--- src/rtl/frame_buf_ctrl_pkg.sv ---
// Shared encodings and helpers for the frame buffer ring controller.
// Holds widths, FSM state constants and the buffer address helper.
// No logic of its own; imported by the controller and its sequence RAM.
package frame_buf_ctrl_pkg;

  localparam int MAX_BUFFERS = 8;
  localparam int MAX_IDX_W   = 3;
  localparam int ADDR_W      = 30;
  localparam int SEQ_W       = 16;

  // Capture FSM states
  localparam logic [0:0] S_IDLE    = 1'b0;
  localparam logic [0:0] S_CAPTURE = 1'b1;

  // Read FSM states
  localparam logic [0:0] R_IDLE = 1'b0;
  localparam logic [0:0] R_BUSY = 1'b1;

  // Ownership of a single ring slot. Not stored: it is implied by
  // rd_idx, wr_idx, frames_ready, reading and capturing.
  typedef enum logic [1:0] {
    BUF_FREE      = 2'd0,
    BUF_CAPTURING = 2'd1,
    BUF_READY     = 2'd2,
    BUF_READING   = 2'd3
  } buf_state_t;

  // Byte address of ring slot idx; wraps naturally at ADDR_W bits.
  function automatic logic [ADDR_W-1:0] buf_addr(
    input logic [MAX_IDX_W-1:0] idx,
    input logic [ADDR_W-1:0]    base,
    input logic [ADDR_W-1:0]    stride
  );
    return base + ADDR_W'(idx) * stride;
  endfunction

endpackage

--- src/rtl/frame_seq_ram.sv ---
// Per-slot frame sequence number store: one write port, one async read port.
// Latency: write lands at the clock edge, read is combinational.
// Backpressure: none; the controller only writes on an accepted frame_done.
//
// Ports:
//   clk, reset        pixel clock, async active-low reset (clears all entries)
//   wr_en/wr_idx/wr_data  capture side write
//   rd_idx/rd_data    read side lookup
module frame_seq_ram
  import frame_buf_ctrl_pkg::*;
#(
  parameter int DEPTH = 4,
  parameter int IDX_W = 2
) (
  input  logic             clk,
  input  logic             reset,
  input  logic             wr_en,
  input  logic [IDX_W-1:0] wr_idx,
  input  logic [SEQ_W-1:0] wr_data,
  input  logic [IDX_W-1:0] rd_idx,
  output logic [SEQ_W-1:0] rd_data
);

  logic [SEQ_W-1:0] mem [DEPTH];

  always_ff @(posedge clk or negedge reset) begin
    if (!reset) begin
      for (int i = 0; i < DEPTH; i++) begin
        mem[i] <= '0;
      end
    end else if (wr_en) begin
      mem[wr_idx] <= wr_data;
    end
  end

  assign rd_data = mem[rd_idx];

endmodule

--- src/rtl/frame_buf_ctrl.sv ---
// Sequences image_if captures over a ring of frame buffers and hands finished frames to the host.
// Latency: trigger and grant are registered, one cycle after the enabling condition is sampled.
// Backpressure: with no free buffer no trigger issues (frames are skipped); grants wait for rd_req and a ready frame.
//
// Ports:
//   clk, reset                 pixel clock, async active-low reset
//   cap_enable, packing_mode_in   host capture controls
//   cap_trigger, cap_start_addr, cap_packing_mode   to image_if
//   cap_frame_done, cap_skipped   from image_if
//   rd_req, rd_done            host readout handshake
//   rd_grant, rd_addr, rd_seq  granted frame
//   frames_ready, frames_missed, spurious_done   status
module frame_buf_ctrl
  import frame_buf_ctrl_pkg::*;
#(
  parameter int               NUM_BUFFERS   = 4,   // legal 2..MAX_BUFFERS
  parameter logic [ADDR_W-1:0] BUF_BASE_ADDR = 30'h0000_0000,
  parameter logic [ADDR_W-1:0] BUF_STRIDE    = 30'h0080_0000
) (
  input  logic              clk,
  input  logic              reset,
  input  logic              cap_enable,
  input  logic              packing_mode_in,
  output logic              cap_trigger,
  output logic [ADDR_W-1:0] cap_start_addr,
  output logic              cap_packing_mode,
  input  logic              cap_frame_done,
  input  logic              cap_skipped,
  input  logic              rd_req,
  output logic              rd_grant,
  output logic [ADDR_W-1:0] rd_addr,
  output logic [SEQ_W-1:0]  rd_seq,
  input  logic              rd_done,
  output logic [3:0]        frames_ready,
  output logic [15:0]       frames_missed,
  output logic              spurious_done
);

  localparam int IDX_W = $clog2(NUM_BUFFERS);

  logic [0:0]       cap_state;
  logic [0:0]       rd_state;
  logic [IDX_W-1:0] wr_idx;
  logic [IDX_W-1:0] rd_idx;
  logic [SEQ_W-1:0] cap_seq;
  logic [SEQ_W-1:0] seq_rd;

  logic       capturing;
  logic       reading;
  logic [4:0] free_cnt;
  logic       cap_go;
  logic       frame_acc;
  logic       rd_go;

  // Ring indices wrap at NUM_BUFFERS, which need not be a power of two.
  function automatic logic [IDX_W-1:0] idx_next(input logic [IDX_W-1:0] i);
    return (i == IDX_W'(NUM_BUFFERS - 1)) ? '0 : i + IDX_W'(1);
  endfunction

  assign capturing = (cap_state == S_CAPTURE);
  assign reading   = (rd_state == R_BUSY);

  // Never negative: the ring has no holes, so the owned slots never exceed NUM_BUFFERS.
  assign free_cnt = 5'(NUM_BUFFERS) - {1'b0, frames_ready} - 5'(reading) - 5'(capturing);

  assign cap_go    = (cap_state == S_IDLE) && cap_enable && (free_cnt != 5'd0);
  assign frame_acc = capturing && cap_frame_done;
  // Uses registered frames_ready, so a frame completing this cycle is grantable next cycle.
  assign rd_go     = (rd_state == R_IDLE) && rd_req && (frames_ready != 4'd0);

  frame_seq_ram #(
    .DEPTH (NUM_BUFFERS),
    .IDX_W (IDX_W)
  ) u_seq_ram (
    .clk     (clk),
    .reset   (reset),
    .wr_en   (frame_acc),
    .wr_idx  (wr_idx),
    .wr_data (cap_seq),
    .rd_idx  (rd_idx),
    .rd_data (seq_rd)
  );

  // Capture side
  always_ff @(posedge clk or negedge reset) begin
    if (!reset) begin
      cap_state        <= S_IDLE;
      cap_trigger      <= 1'b0;
      cap_start_addr   <= '0;
      cap_packing_mode <= 1'b0;
      wr_idx           <= '0;
      cap_seq          <= '0;
    end else begin
      cap_trigger <= 1'b0;
      case (cap_state)
        S_IDLE: begin
          if (cap_go) begin
            cap_trigger      <= 1'b1;
            cap_start_addr   <= buf_addr(MAX_IDX_W'(wr_idx), BUF_BASE_ADDR, BUF_STRIDE);
            cap_packing_mode <= packing_mode_in;
            cap_state        <= S_CAPTURE;
          end
        end
        default: begin
          // cap_enable is not looked at here: a started frame always finishes.
          if (cap_frame_done) begin
            cap_seq   <= cap_seq + SEQ_W'(1);
            wr_idx    <= idx_next(wr_idx);
            cap_state <= S_IDLE;
          end
        end
      endcase
    end
  end

  // Read side
  always_ff @(posedge clk or negedge reset) begin
    if (!reset) begin
      rd_state <= R_IDLE;
      rd_grant <= 1'b0;
      rd_addr  <= '0;
      rd_seq   <= '0;
      rd_idx   <= '0;
    end else begin
      rd_grant <= 1'b0;
      case (rd_state)
        R_IDLE: begin
          if (rd_go) begin
            rd_grant <= 1'b1;
            rd_addr  <= buf_addr(MAX_IDX_W'(rd_idx), BUF_BASE_ADDR, BUF_STRIDE);
            rd_seq   <= seq_rd;
            rd_idx   <= idx_next(rd_idx);
            rd_state <= R_BUSY;
          end
        end
        default: begin
          if (rd_done) begin
            rd_state <= R_IDLE;
          end
        end
      endcase
    end
  end

  // Status counters
  always_ff @(posedge clk or negedge reset) begin
    if (!reset) begin
      frames_ready  <= '0;
      frames_missed <= '0;
      spurious_done <= 1'b0;
    end else begin
      // A completion and a grant in the same cycle cancel out.
      case ({frame_acc, rd_go})
        2'b10:   frames_ready <= frames_ready + 4'd1;
        2'b01:   frames_ready <= frames_ready - 4'd1;
        default: frames_ready <= frames_ready;
      endcase
      if (cap_skipped && (frames_missed != 16'hFFFF)) begin
        frames_missed <= frames_missed + 16'd1;
      end
      if (cap_frame_done && !capturing) begin
        spurious_done <= 1'b1;
      end
    end
  end

endmodule

--- config.mk ---
export PLATFORM = ihp-sg13g2
export DESIGN_NAME = frame_buf_ctrl
export DESIGN_NICKNAME = d
export VERILOG_FILES = /design/src/rtl/frame_buf_ctrl_pkg.sv /design/src/rtl/frame_seq_ram.sv /design/src/rtl/frame_buf_ctrl.sv
export SDC_FILE = /design/constraint.sdc
export NUM_CORES = 1
export LEC_CHECK = 0
export BUFFER_PORTS_ARGS = -buffer_cell sg13g2_buf_4
export CAP_MARGIN = 30
export CELL_PAD_IN_SITES_DETAIL_PLACEMENT = 2
export CELL_PAD_IN_SITES_GLOBAL_PLACEMENT = 2
export CORE_MARGIN = 35
export CORE_UTILIZATION = 40
export CTS_CLUSTER_SIZE = 4
export DETAILED_ROUTE_END_ITERATION = 16
export PLACE_DENSITY_LB_ADDON = 0.1
export SETUP_SLACK_MARGIN = 0.2
export SLEW_MARGIN = 20
export SYNTH_ARGS = -nofsm -noshare
export SYNTH_HDL_FRONTEND = slang
export SYNTH_SLANG_ARGS = --single-unit
export TNS_END_PERCENT = 10
--- constraint.sdc ---
create_clock -name clk -period 1.4 [get_ports clk]
set_input_delay 0 -clock clk [delete_from_list [all_inputs] [get_ports clk]]
set_output_delay 0 -clock clk [all_outputs]
set_load 0.01 [all_outputs]
==> summary.txt, run 1 <==
Place
  – RD Place Congestion: 0.543
  – DP HPWL: ~16 mm
  – IO buf count: 51

Global route
  – Global route overflow: 0
  – Vias in the first global route: 4145
  – Global-route wire length before repair: 32.8 mm
  – Initial antenna violation count: 0
  – GRT Metal4 Usage: 0%
  – Metal2 Track Usage GR: 13.4%
  – Routing usage on Metal3: under 10%
  – Total Routing Usage GR: 5.37%
  – Largest net degree at the start of global routing: 17
  – GR peak layer: Metal2

STA
  – Hold slack final: 0.185 ns
  – Pins Over Slew Limit: 0
  – Max-fanout violation count: 1
  – Relative slew margins: 86.3%
  – RSZ-0062 raised after global routing: yes
  – Setup_tns: 0 ns
  – Tmin final: between 1 and 1.5 ns
  – Fin crit share: between 80% and 90%
  – Slew at the pin with the worst max-slew slack: 0.343 ns
  – Final hold vios: 0
  – Final Skew: roughly 0.0051 ns
  – Final setup fails: 0
  – Highest clock rate: 0.864 GHz

Setup path
  – CP Launch Type: register
  – R2R Setup Slk: 0.24 ns
  – Arr. time, crit path: 1.40 ns
  – Critical path's largest stage delay: 0.26 ns
  – Class of the most critical setup path: register to register
  – Worst R2R Path Depth: 5
  – Slowest CP cell: or4_1
  – CP Capture Type: register
  – Req. time, crit path: 1.64 ns
  – Crit-path cells: or4_1, and2_2, buf_2, a22oi_1, xnor2_1
  – Max FO, Critical Path: 8

Drt
  – Via count: around 3600
  – DR pass1 iterations: 4
  – DR iter-0 viols: 91
  – Wire per inst: 36.8 um
  – Detailed Route WL: 22.1 mm
  – DRC: 0
  – Vias per inst: 5.95
  – Antenna Nets Post-Route: 0

Clocking
  – Worst-Skew Late Latency: 0.37 ns
  – Max Root-Sink Buffers: 3
  – CTS Sinks: 130
  – Max H-tree Level: 5
  – Clk slew on worst S/H paths: roughly 0.030 ns
  – Clock tree root buffer cell: buf_8
  – CTS tree: built
  – Total CTS buffers: between 40 and 50

Floorplanning
  – Chip Height: between 200 and 250 um
  – N_taps: 0
  – FP Rows: 42
  – Die area: 0.0546 sq mm
  – Num ports: 108
  – Die X: 234 um
  – Core area: 0.0259 sq mm
  – Initial Util: 41.3%

Logic synthesis
  – Mean Syn Cell Area: ~23 sq um
  – Synth unique cells: 28
  – Post-synth top area share: 59.5%
  – Gate Count Post-Synth: 460
  – #FFs+latches synth: 130
  – Largest cells by area after synthesis: dfrbpq_1, mux2_1, mux4_1
  – Mapped cell area: around 0.011 sq mm
  – Post-synth top flop: dfrbpq_1
  – Leading cell types by count after synthesis: dfrbpq_1, mux2_1, buf_1, xnor2_1
  – Synth area leader: dfrbpq_1
  – Synth warn: 1
  – Most common cell in the netlist: dfrbpq_1
  – Post-synthesis sequential area ratio: 59.5%

Outcome
  – Status: complete, but fails checks
  – Violations in the final reports: fanout limit

Cells and area
  – Nets: approximately 610
  – Share of layout cells above drive strength 1: 20.7%
  – Area growth, synth to finish: 24.8%
  – Post-layout util: 51.6%
  – N_diodes: 0

Worst hold path
  – Worst min path class: primary input to register
  – Worst hold stages: 3

Run
  – MaxCap Viol Count: 0

Power
  – Pleak: just under 0.9 uW
  – VDD IR-drop max: 10.1 mV
  – Cell Pwr Density: 1050 mW/mm^2
## metrics by stage
stage          power [uW]  area [sq um]  setup slack (ns)  instances
5_1_grt             14600         13400             0.148        600
3_3_place_gp         9310         11700             0.176        539
2_1_floorplan        8410         11100             0.217        515
3_5_place_dp         9350         11700             0.182        539
6_report            14100         13400             0.243        600
4_1_cts             14200         13300             0.187        597
## per-layer routing
metal | vias up | routed length (um)
Metal3 | 2 | 9330
Metal1 | 1875 | -
Metal2 | 1693 | 12800
Metal5 | - | 0
Metal4 | 0 | 3
## power breakdown
group	internal (uW)	switching, uW	total, uW
Clock	3380	1380	4770
Combinational	1630	1030	2670
Sequential	6190	446	6640
## cells by family after synthesis
family | count (synthesis) | synth area share, %
DFF | 130 | 59.5
muxes | 101 | 20.1
and+or+nand+nor | 81 | 7.12
other | 1 | 0.0678
AOI/OAI and AO/OA | 13 | 1.20
buffers and inverters | 100 | 7.45
xor gates and xnor gates | 34 | 4.61
## layout by cell type, fill, tap and decap left out, types with 13 or more instances in the layout
cell      instances
buf_1            48
buf_16           16
buf_4            56
buf_8            39
dfrbpq_1        130
inv_1            13
mux2_1           85
mux4_1           16
nand2_1          16
tielo            56
xnor2_1          23
## final cells by class
cell class | instances | area (sq um)
fill | 1441 | 12500
sequential | 130 | 6370
multi-input combinational | 229 | 3540
clock buffer | 49 | 1500
timing repair buffer | 123 | 1470
tie | 56 | 406
inverter | 11 | 59.9
clock inverter | 2 | 10.9
## worst paths after layout
check	startpoint	to
worst min-delay path	cap_frame_done	cap_state
worst max register to register	frames_ready[0]	frames_ready[1]
worst min register to register	spurious_done	spurious_done
min in group asynchronous	reset	rd_seq[8]
worst max-delay path	frames_ready[0]	frames_ready[1]
max in group asynchronous	reset	rd_seq[13]
## what timing repair did
action | CTS | global route
hold buffers | 7 | 0
resized for setup | 1 | 4
pin swaps | 0 | 3
setup endpoints to repair | 13 | 36
setup buffers | 0 | 3
endpoints found under the hold margin | 26 | 0
cloned | 0 | 0
## worst max-delay path, delay by kind of cell, from the launching register on
family,cells,cell delay (ns)
AO/OA/AOI/OAI,1,0.10
flip-flops,1,0.24
AND/OR/NAND/NOR,2,0.43
buffers and inverters,1,0.15
XOR/XNOR,1,0.11
## sequential cells by signal (all words and copies together) (netlist names), 2 cells and up
register,cells
rd_addr,2
cap_seq,16
frames_missed,16
cap_start_addr,2
u_seq_ram.mem,64
frames_ready,4
rd_idx,2
rd_seq,16
wr_idx,2
Power figures use the tool's default switching activity.
==> run 2: changes to the inputs <==
ABC_AREA = 1   (was not set)
CORE_UTILIZATION = 34   (was 40)
clock period = 1 ns   (was 1.4 ns; I/O delays follow)
==> summary.txt, run 2 <==
Drt
  – DR pass1 iterations: 4 (unchanged)
  – Vias per inst: 5.70 (was 5.95)
  – Metal2 wire length: 15.5 mm (was 12.8 mm)
  – Wire per inst: 32.5 um (was 36.8 um)
  – Metal4 wire length: 409 um (was 3 um)
  – Detailed Route WL: 29.4 mm (was 22.1 mm)
  – Antenna Nets Post-Route: 0 (unchanged)
  – DR iter-0 viols: 173 (was 91)
  – DRC: 0 (unchanged)
  – Metal3 wire length: 13.6 mm (was 9.33 mm)
  – Via count: 5160 (was 3570)

Floorplanning
  – FP Rows: 46 (was 42)
  – Initial Util: 35.3% (was 41.3%)
  – Die X: 250 um (was 234 um)
  – Num ports: 108 (unchanged)
  – Chip Height: 250 um (was 234 um)
  – Core area: 0.0313 sq mm (was 0.0259 sq mm)
  – Die area: 0.0627 sq mm (was 0.0546 sq mm)
  – N_taps: 0 (unchanged)

Logic synthesis
  – Post-synth top flop: dfrbpq_1 (unchanged)
  – Mapped cell area: 0.0111 sq mm (was 0.0107 sq mm)
  – Synth warn: 1 (unchanged)
  – Post-synthesis sequential area ratio: 57.6% (was 59.5%)
  – Largest cells by area after synthesis: dfrbpq_1, o21ai_1, buf_1 (was dfrbpq_1, mux2_1, mux4_1)
  – Post-synth top area share: 57.6% (was 59.5%)
  – Mean Syn Cell Area: 16.7 sq um (was 23.3 sq um)
  – Most common cell in the netlist: dfrbpq_1 (unchanged)
  – #FFs+latches synth: 130 (unchanged)
  – Synth area leader: dfrbpq_1 (unchanged)
  – Gate Count Post-Synth: 663 (was 460)
  – Synth unique cells: 23 (was 28)
  – Leading cell types by count after synthesis: dfrbpq_1, o21ai_1, buf_1, nand2_1, inv_1 (was dfrbpq_1, mux2_1, buf_1, xnor2_1)

Setup path
  – Arr. time, crit path: 1.86 ns (was 1.40 ns)
  – Crit-path cells: nand2_2, nor3_2, nand4_1, buf_1, buf_1, buf_1, buf_2, buf_1, buf_1, buf_1, buf_2, o21ai_1, nor2b_2, nand3_1, nand2_2 (was or4_1, and2_2, buf_2, a22oi_1, xnor2_1)
  – Slowest CP cell: dfrbpq_2 (was or4_1)
  – Critical path's largest stage delay: 0.19 ns (was 0.26 ns)
  – Req. time, crit path: 1.25 ns (was 1.64 ns)
  – CP Capture Type: register (unchanged)
  – Class of the most critical setup path: register to register (unchanged)
  – Crit-path most repeated cell: buf_1
  – Max FO, Critical Path: 2 (was 8)
  – CP Launch Type: register (unchanged)
  – CP Buf/Inv Count: 8 (was 1)
  – Crit-path leading delay family: buffers and inverters (was simple AND/OR/NAND/NOR gates)

Global route
  – Global-route wire length before repair: 43.3 mm (was 32.8 mm)
  – Initial antenna violation count: 0 (unchanged)
  – Vias in the first global route: 5836 (was 4145)
  – Global route overflow: 0 (unchanged)
  – Largest net degree at the start of global routing: 17 (unchanged)
  – Total Routing Usage GR: 6.09% (was 5.37%)

STA
  – Relative slew margins: 90.2% (was 86.3%)
  – Fin crit share: 160% (was 82.7%)
  – Slew at the pin with the worst max-slew slack: 0.246 ns (was 0.343 ns)
  – Final hold vios: 4 (was 0)
  – Hold slack final: -0.121 ns (was 0.185 ns)
  – Final setup fails: 53 (was 0)
  – Highest clock rate: 0.624 GHz (was 0.864 GHz)
  – RSZ-0062 raised after global routing: yes (unchanged)
  – Tmin final: 1.60 ns (was 1.16 ns)
  – Pins Over Slew Limit: 0 (unchanged)
  – Final Skew: 0.00750 ns (was 0.00512 ns)
  – Max-fanout violation count: 1 (unchanged)
  – Final WS setup: -0.603 ns (was 0.243 ns)

Place
  – IO buf count: 51 (unchanged)
  – RD Place Congestion: 0.540 (was 0.543)
  – DP HPWL: 21.7 mm (was 16.5 mm)
  – Placed insts: 829 (was 539)

Clocking
  – CTS Sinks: 130 (unchanged)
  – CTS tree: built (unchanged)
  – Total CTS buffers: 49 (unchanged)
  – CTS Hold Buffers Added: 7 (unchanged)
  – Max H-tree Level: 5 (unchanged)
  – Worst-Skew Late Latency: 0.37 ns (about the same)
  – Max Root-Sink Buffers: 3 (unchanged)
  – Clock tree root buffer cell: buf_8 (unchanged)
  – Clk slew on worst S/H paths: 0.03 ns (about the same)

Run
  – MaxCap Viol Count: 0 (unchanged)

Worst hold path
  – Worst min path class: primary input to register (unchanged)

Cells and area
  – Share of layout cells above drive strength 1: 28.5% (was 20.7%)
  – Non-filler instance count after layout: 906 (was 600)
  – N_diodes: 0 (unchanged)
  – Commonest cells after routing, fill and taps aside: dfrbpq_1, o21ai_1, buf_1 (was dfrbpq_1, mux2_1, tielo, buf_4, buf_1)
  – Most common cell after layout, fill and taps aside: dfrbpq_1 (unchanged)
  – Most flops, register: u_seq_ram.mem (unchanged)
  – Area growth, synth to finish: 39.6% (was 24.8%)
  – Number of flip-flops in the largest register: 64 (unchanged)
  – Nets: 912 (was 608)

Power
  – VDD IR-drop max: 82.6 mV (was 10.1 mV)
  – Cell Pwr Density: 1500 mW/mm^2 (was 1050 mW/mm^2)
  – Pwr Total: 23100 uW (was 14100 uW)
  – Pleak: 1.11 uW (was 0.886 uW)

Outcome
  – Status: complete, but fails checks (unchanged)
  – Violations in the final reports: hold timing, fanout limit, setup timing (was fanout limit)
[run 2: cell count changes after synthesis, moves of 8 or more]
cell | before | now
nor2_1 | 13 | 33
inv_1 | 11 | 59
o21ai_1 | 5 | 113
nand2_1 | 16 | 70
nand3_1 | 7 | 26
xor2_1 | 11 | 3
mux2_1 | 85 | 17
mux4_1 | 16 | 0
nand2_2 | 0 | 22
buf_2 | 15 | 0
buf_1 | 70 | 84
a21oi_1 | 4 | 38
[run 2: where the power goes]
part,internal (uW),switching (uW)
Clock,4760,1960
Sequential,9700,661
Combinational,2960,3060
Total,17400,5680
[run 2: layout make-up]
type	count	area [sq um]
Timing Repair Buffer	223	2990
Multi-Input combinational cell	385	3780
Sequential cell	130	6390
Inverter	59	339
Fill cell	1928	15900
Clock buffer	51	1520
Clock inverter	2	10.9
Tie cell	56	406
[run 2: kinds of logic after synthesis]
family / synth area share (%)
mux: 2.79
other cells: 0.0657
xor+xnor: 2.89
buf+inv: 9.03
flops: 57.6
compound gates: 12.7
simple gates: 14.9
[run 2: path summary, 6_finish.rpt]
kind | end | cells after the start | start | slack (ns)
setup / recovery | frames_missed[8] | 15 | frames_missed[0] | -0.60
hold / removal | frames_missed[10] | 3 | cap_skipped | -0.12
setup reg to reg | frames_missed[8] | 15 | frames_missed[0] | -0.60
hold reg to reg | u_seq_ram.mem[43] | 2 | u_seq_ram.mem[43] | 0.28
max in group asynchronous | rd_seq[10] | 4 | reset | 0.36
min in group asynchronous | cap_seq[15] | 2 | reset | 0.24
[run 2: timing repair]
action	CTS	global route
gates resized for setup	67	43
endpoints found under the hold margin	30	12
pin swaps	16	16
setup buffers	10	7
setup endpoints to repair	140	143
[run 2: worst min-delay path: stages]
cell,delay [ns]
buf_4,0.09
nand3_1,0.07
nand2_2,0.05
[run 2: stage by stage]
stage          worst slack, ns  util [%]  TNS, ns  cell area, sq um
4_1_cts                 -0.514      48.5   -11.51             15200
5_1_grt                 -0.695      49.3   -17.42             15400
6_report                -0.603      49.3   -11.25             15400
2_1_floorplan           -0.633         -   -12.39             11500
3_3_place_gp            -0.367      41.8   -11.27             13100
3_5_place_dp            -0.518      41.8   -16.59             13100
[run 2: layer usage]
| layer | share of wire [%] | GRT usage [%] |
|---|---|---|
| Metal5 | 0.037 | 0 |
| Metal2 | 53 | 14.5 |
| Metal3 | 46 | 10.3 |
| Metal4 | 1.4 | 0 |
==> run 3: changes to the inputs <==
CORE_MARGIN = 20   (was 35)
==> summary.txt, run 3 (synthesis gave the netlist of run 2 again) <==
Power
  – Net Switching: 5710 uW (was 5680 uW)
  – Pleak: 1.11 uW (about the same)
  – Gate power share: 26.1% (was 26.0%)
  – Share of total power in the clock network: 29.0% (was 29.1%)
  – Seq pwr share: 44.9% (about the same)
  – Power Internal: 17400 uW (about the same)
  – VDD IR-drop max: 32.6 mV (was 82.6 mV)
  – Cell Pwr Density: 1490 mW/mm^2 (was 1500 mW/mm^2)
  – Pwr Total: 23100 uW (about the same)
  – Sw frac: 24.7% (was 24.6%)

STA
  – Relative slew margins: 90.4% (was 90.2%)
  – Max-fanout violation count: 1 (unchanged)
  – Slew at the pin with the worst max-slew slack: 0.242 ns (was 0.246 ns)
  – Final hold vios: 0 (was 4)
  – Final Skew: 0.00526 ns (was 0.00750 ns)
  – Hold slack final: 0.0132 ns (was -0.121 ns)
  – Tmin final: 1.62 ns (was 1.60 ns)
  – RSZ-0062 raised after global routing: yes (unchanged)
  – Pins Over Slew Limit: 0 (unchanged)
  – Fin crit share: 162% (was 160%)
  – Final WS setup: -0.624 ns (was -0.603 ns)
  – Highest clock rate: 0.616 GHz (was 0.624 GHz)
  – Final setup fails: 32 (was 53)

Clocking
  – Clk slew on worst S/H paths: 0.03 ns (about the same)
  – Worst-Skew Late Latency: 0.37 ns (about the same)
  – CTS tree: built (unchanged)
  – Max H-tree Level: 5 (unchanged)
  – Max Root-Sink Buffers: 3 (unchanged)
  – CTS Sinks: 130 (unchanged)
  – Clock tree root buffer cell: buf_8 (unchanged)
  – Total CTS buffers: 49 (unchanged)

Floorplanning
  – N_taps: 0 (unchanged)
  – Num ports: 108 (unchanged)
  – FP Rows: 46 (unchanged)
  – Die X: 220 um (was 250 um)
  – Chip Height: 220 um (was 250 um)
  – Initial Util: 35.3% (unchanged)
  – Die area: 0.0485 sq mm (was 0.0627 sq mm)
  – Core area: 0.0313 sq mm (unchanged)

Cells and area
  – Area growth, synth to finish: 40.3% (was 39.6%)
  – Storage cell area: 0.00638 sq mm (was 0.00639 sq mm)
  – Commonest cells after routing, fill and taps aside: dfrbpq_1, o21ai_1, buf_1 (unchanged)
  – Number of flip-flops in the largest register: 64 (unchanged)
  – Most flops, register: u_seq_ram.mem (unchanged)
  – Most common cell after layout, fill and taps aside: dfrbpq_1 (unchanged)
  – N_diodes: 0 (unchanged)
  – Area of the multi-input gates: 0.00386 sq mm (was 0.00378 sq mm)
  – Share of layout cells above drive strength 1: 29.6% (was 28.5%)
  – Post-layout util: 49.6% (was 49.3%)
  – Nets: 907 (was 912)
  – Layout fillers: 1913 (was 1928)

Drt
  – DR iter-0 viols: 155 (was 173)
  – DR pass1 iterations: 4 (unchanged)
  – Wire per inst: 30.7 um (was 32.5 um)
  – Via count: 5156 (was 5160)
  – DRC: 0 (unchanged)
  – Detailed Route WL: 27.7 mm (was 29.4 mm)
  – Antenna Nets Post-Route: 0 (unchanged)
  – Vias per inst: 5.72 (was 5.70)

Place
  – RD Place Congestion: 0.539 (was 0.540)
  – Place WS: -0.521 ns (was -0.518 ns)
  – DP HPWL: 20.4 mm (was 21.7 mm)
  – IO buf count: 51 (unchanged)

Global route
  – Initial antenna violation count: 0 (unchanged)
  – Largest net degree at the start of global routing: 17 (unchanged)
  – Global route overflow: 0 (unchanged)
  – Vias in the first global route: 5816 (was 5836)
  – Total Routing Usage GR: 7.66% (was 6.09%)
  – Global-route wire length before repair: 42.3 mm (was 43.3 mm)

Setup path
  – Max FO, Critical Path: 4 (was 2)
  – CP Capture Type: register (unchanged)
  – Arr. time, crit path: 1.88 ns (was 1.86 ns)
  – Req. time, crit path: 1.25 ns (about the same)
  – Class of the most critical setup path: register to register (unchanged)
  – CP Launch Type: register (unchanged)

Worst hold path
  – Worst min path class: primary input to register (unchanged)

Outcome
  – Violations in the final reports: fanout limit, setup timing (was hold timing, fanout limit, setup timing)
  – Status: complete, but fails checks (unchanged)

Run
  – MaxCap Viol Count: 0 (unchanged)
run 3: stage by stage:
step	instances	setup TNS [ns]	area, sq um
floorplan	718	-12.39	11500
global placement	831	-11.24	13000
detailed placement	831	-15.95	13000
CTS	894	-9.80	15100
global route	901	-17.14	15500
finish	901	-11.18	15500
run 3: routing by layer:
metal | wire [um] | share of wire (%) | track usage [%]
Metal5 | 1 | 0.0036 | 0
Metal4 | 181 | 0.65 | 0
Metal3 | 12500 | 45 | 12.5
Metal2 | 15000 | 54 | 18.9
run 3: critical path: stages, from the launching register on:
cell      delay (ns)
dfrbpq_2        0.19
nand2_2         0.07
nor3_2          0.11
nand4_1         0.17
nor3_2          0.14
nand3_1         0.17
nor3_2          0.14
buf_1           0.11
buf_2           0.09
nand3_1         0.11
buf_1           0.11
nor2_2          0.05
nor2_1          0.04
run 3: final cells by class:
class,count,share of cell area (%)
inverter,59,2.18
clock inverter,2,0.0702
tie,56,2.62
multi-input combinational,385,24.9
clock buffer,51,9.79
timing repair buffer,218,19.3
sequential,130,41.2
run 3: power groups by stage:
stage | clock network (uW) | registers [uW] | logic [uW]
global route | 7060 | 10500 | 6710
finish | 6710 | 10400 | 6030
CTS | 6780 | 10400 | 5880
global placement | 0 | 10300 | 5240
floorplan | 0 | 10300 | 2620
detailed placement | 0 | 10400 | 5450
run 3: what timing repair did:
| action | CTS | global route |
|---|---|---|
| gates resized for setup | 74 | 61 |
| endpoints found under the setup margin | 139 | 142 |
| setup buffers | 4 | 7 |
| endpoints found under the hold margin | 26 | 0 |
| pin swaps | 17 | 10 |
| hold buffers | 6 | 0 |
run 3: final timing paths:
path,endpoint,start,cells past startpoint,slack [ns]
max,frames_missed[13],frames_missed[1],12,-0.62
min,rd_addr[24],rd_req,5,0.01
max reg2reg,frames_missed[13],frames_missed[1],12,-0.62
min reg2reg,u_seq_ram.mem[34],u_seq_ram.mem[34],2,0.29
max in group asynchronous,u_seq_ram.mem[30],reset,4,0.36
min in group asynchronous,u_seq_ram.mem[7],reset,3,0.34
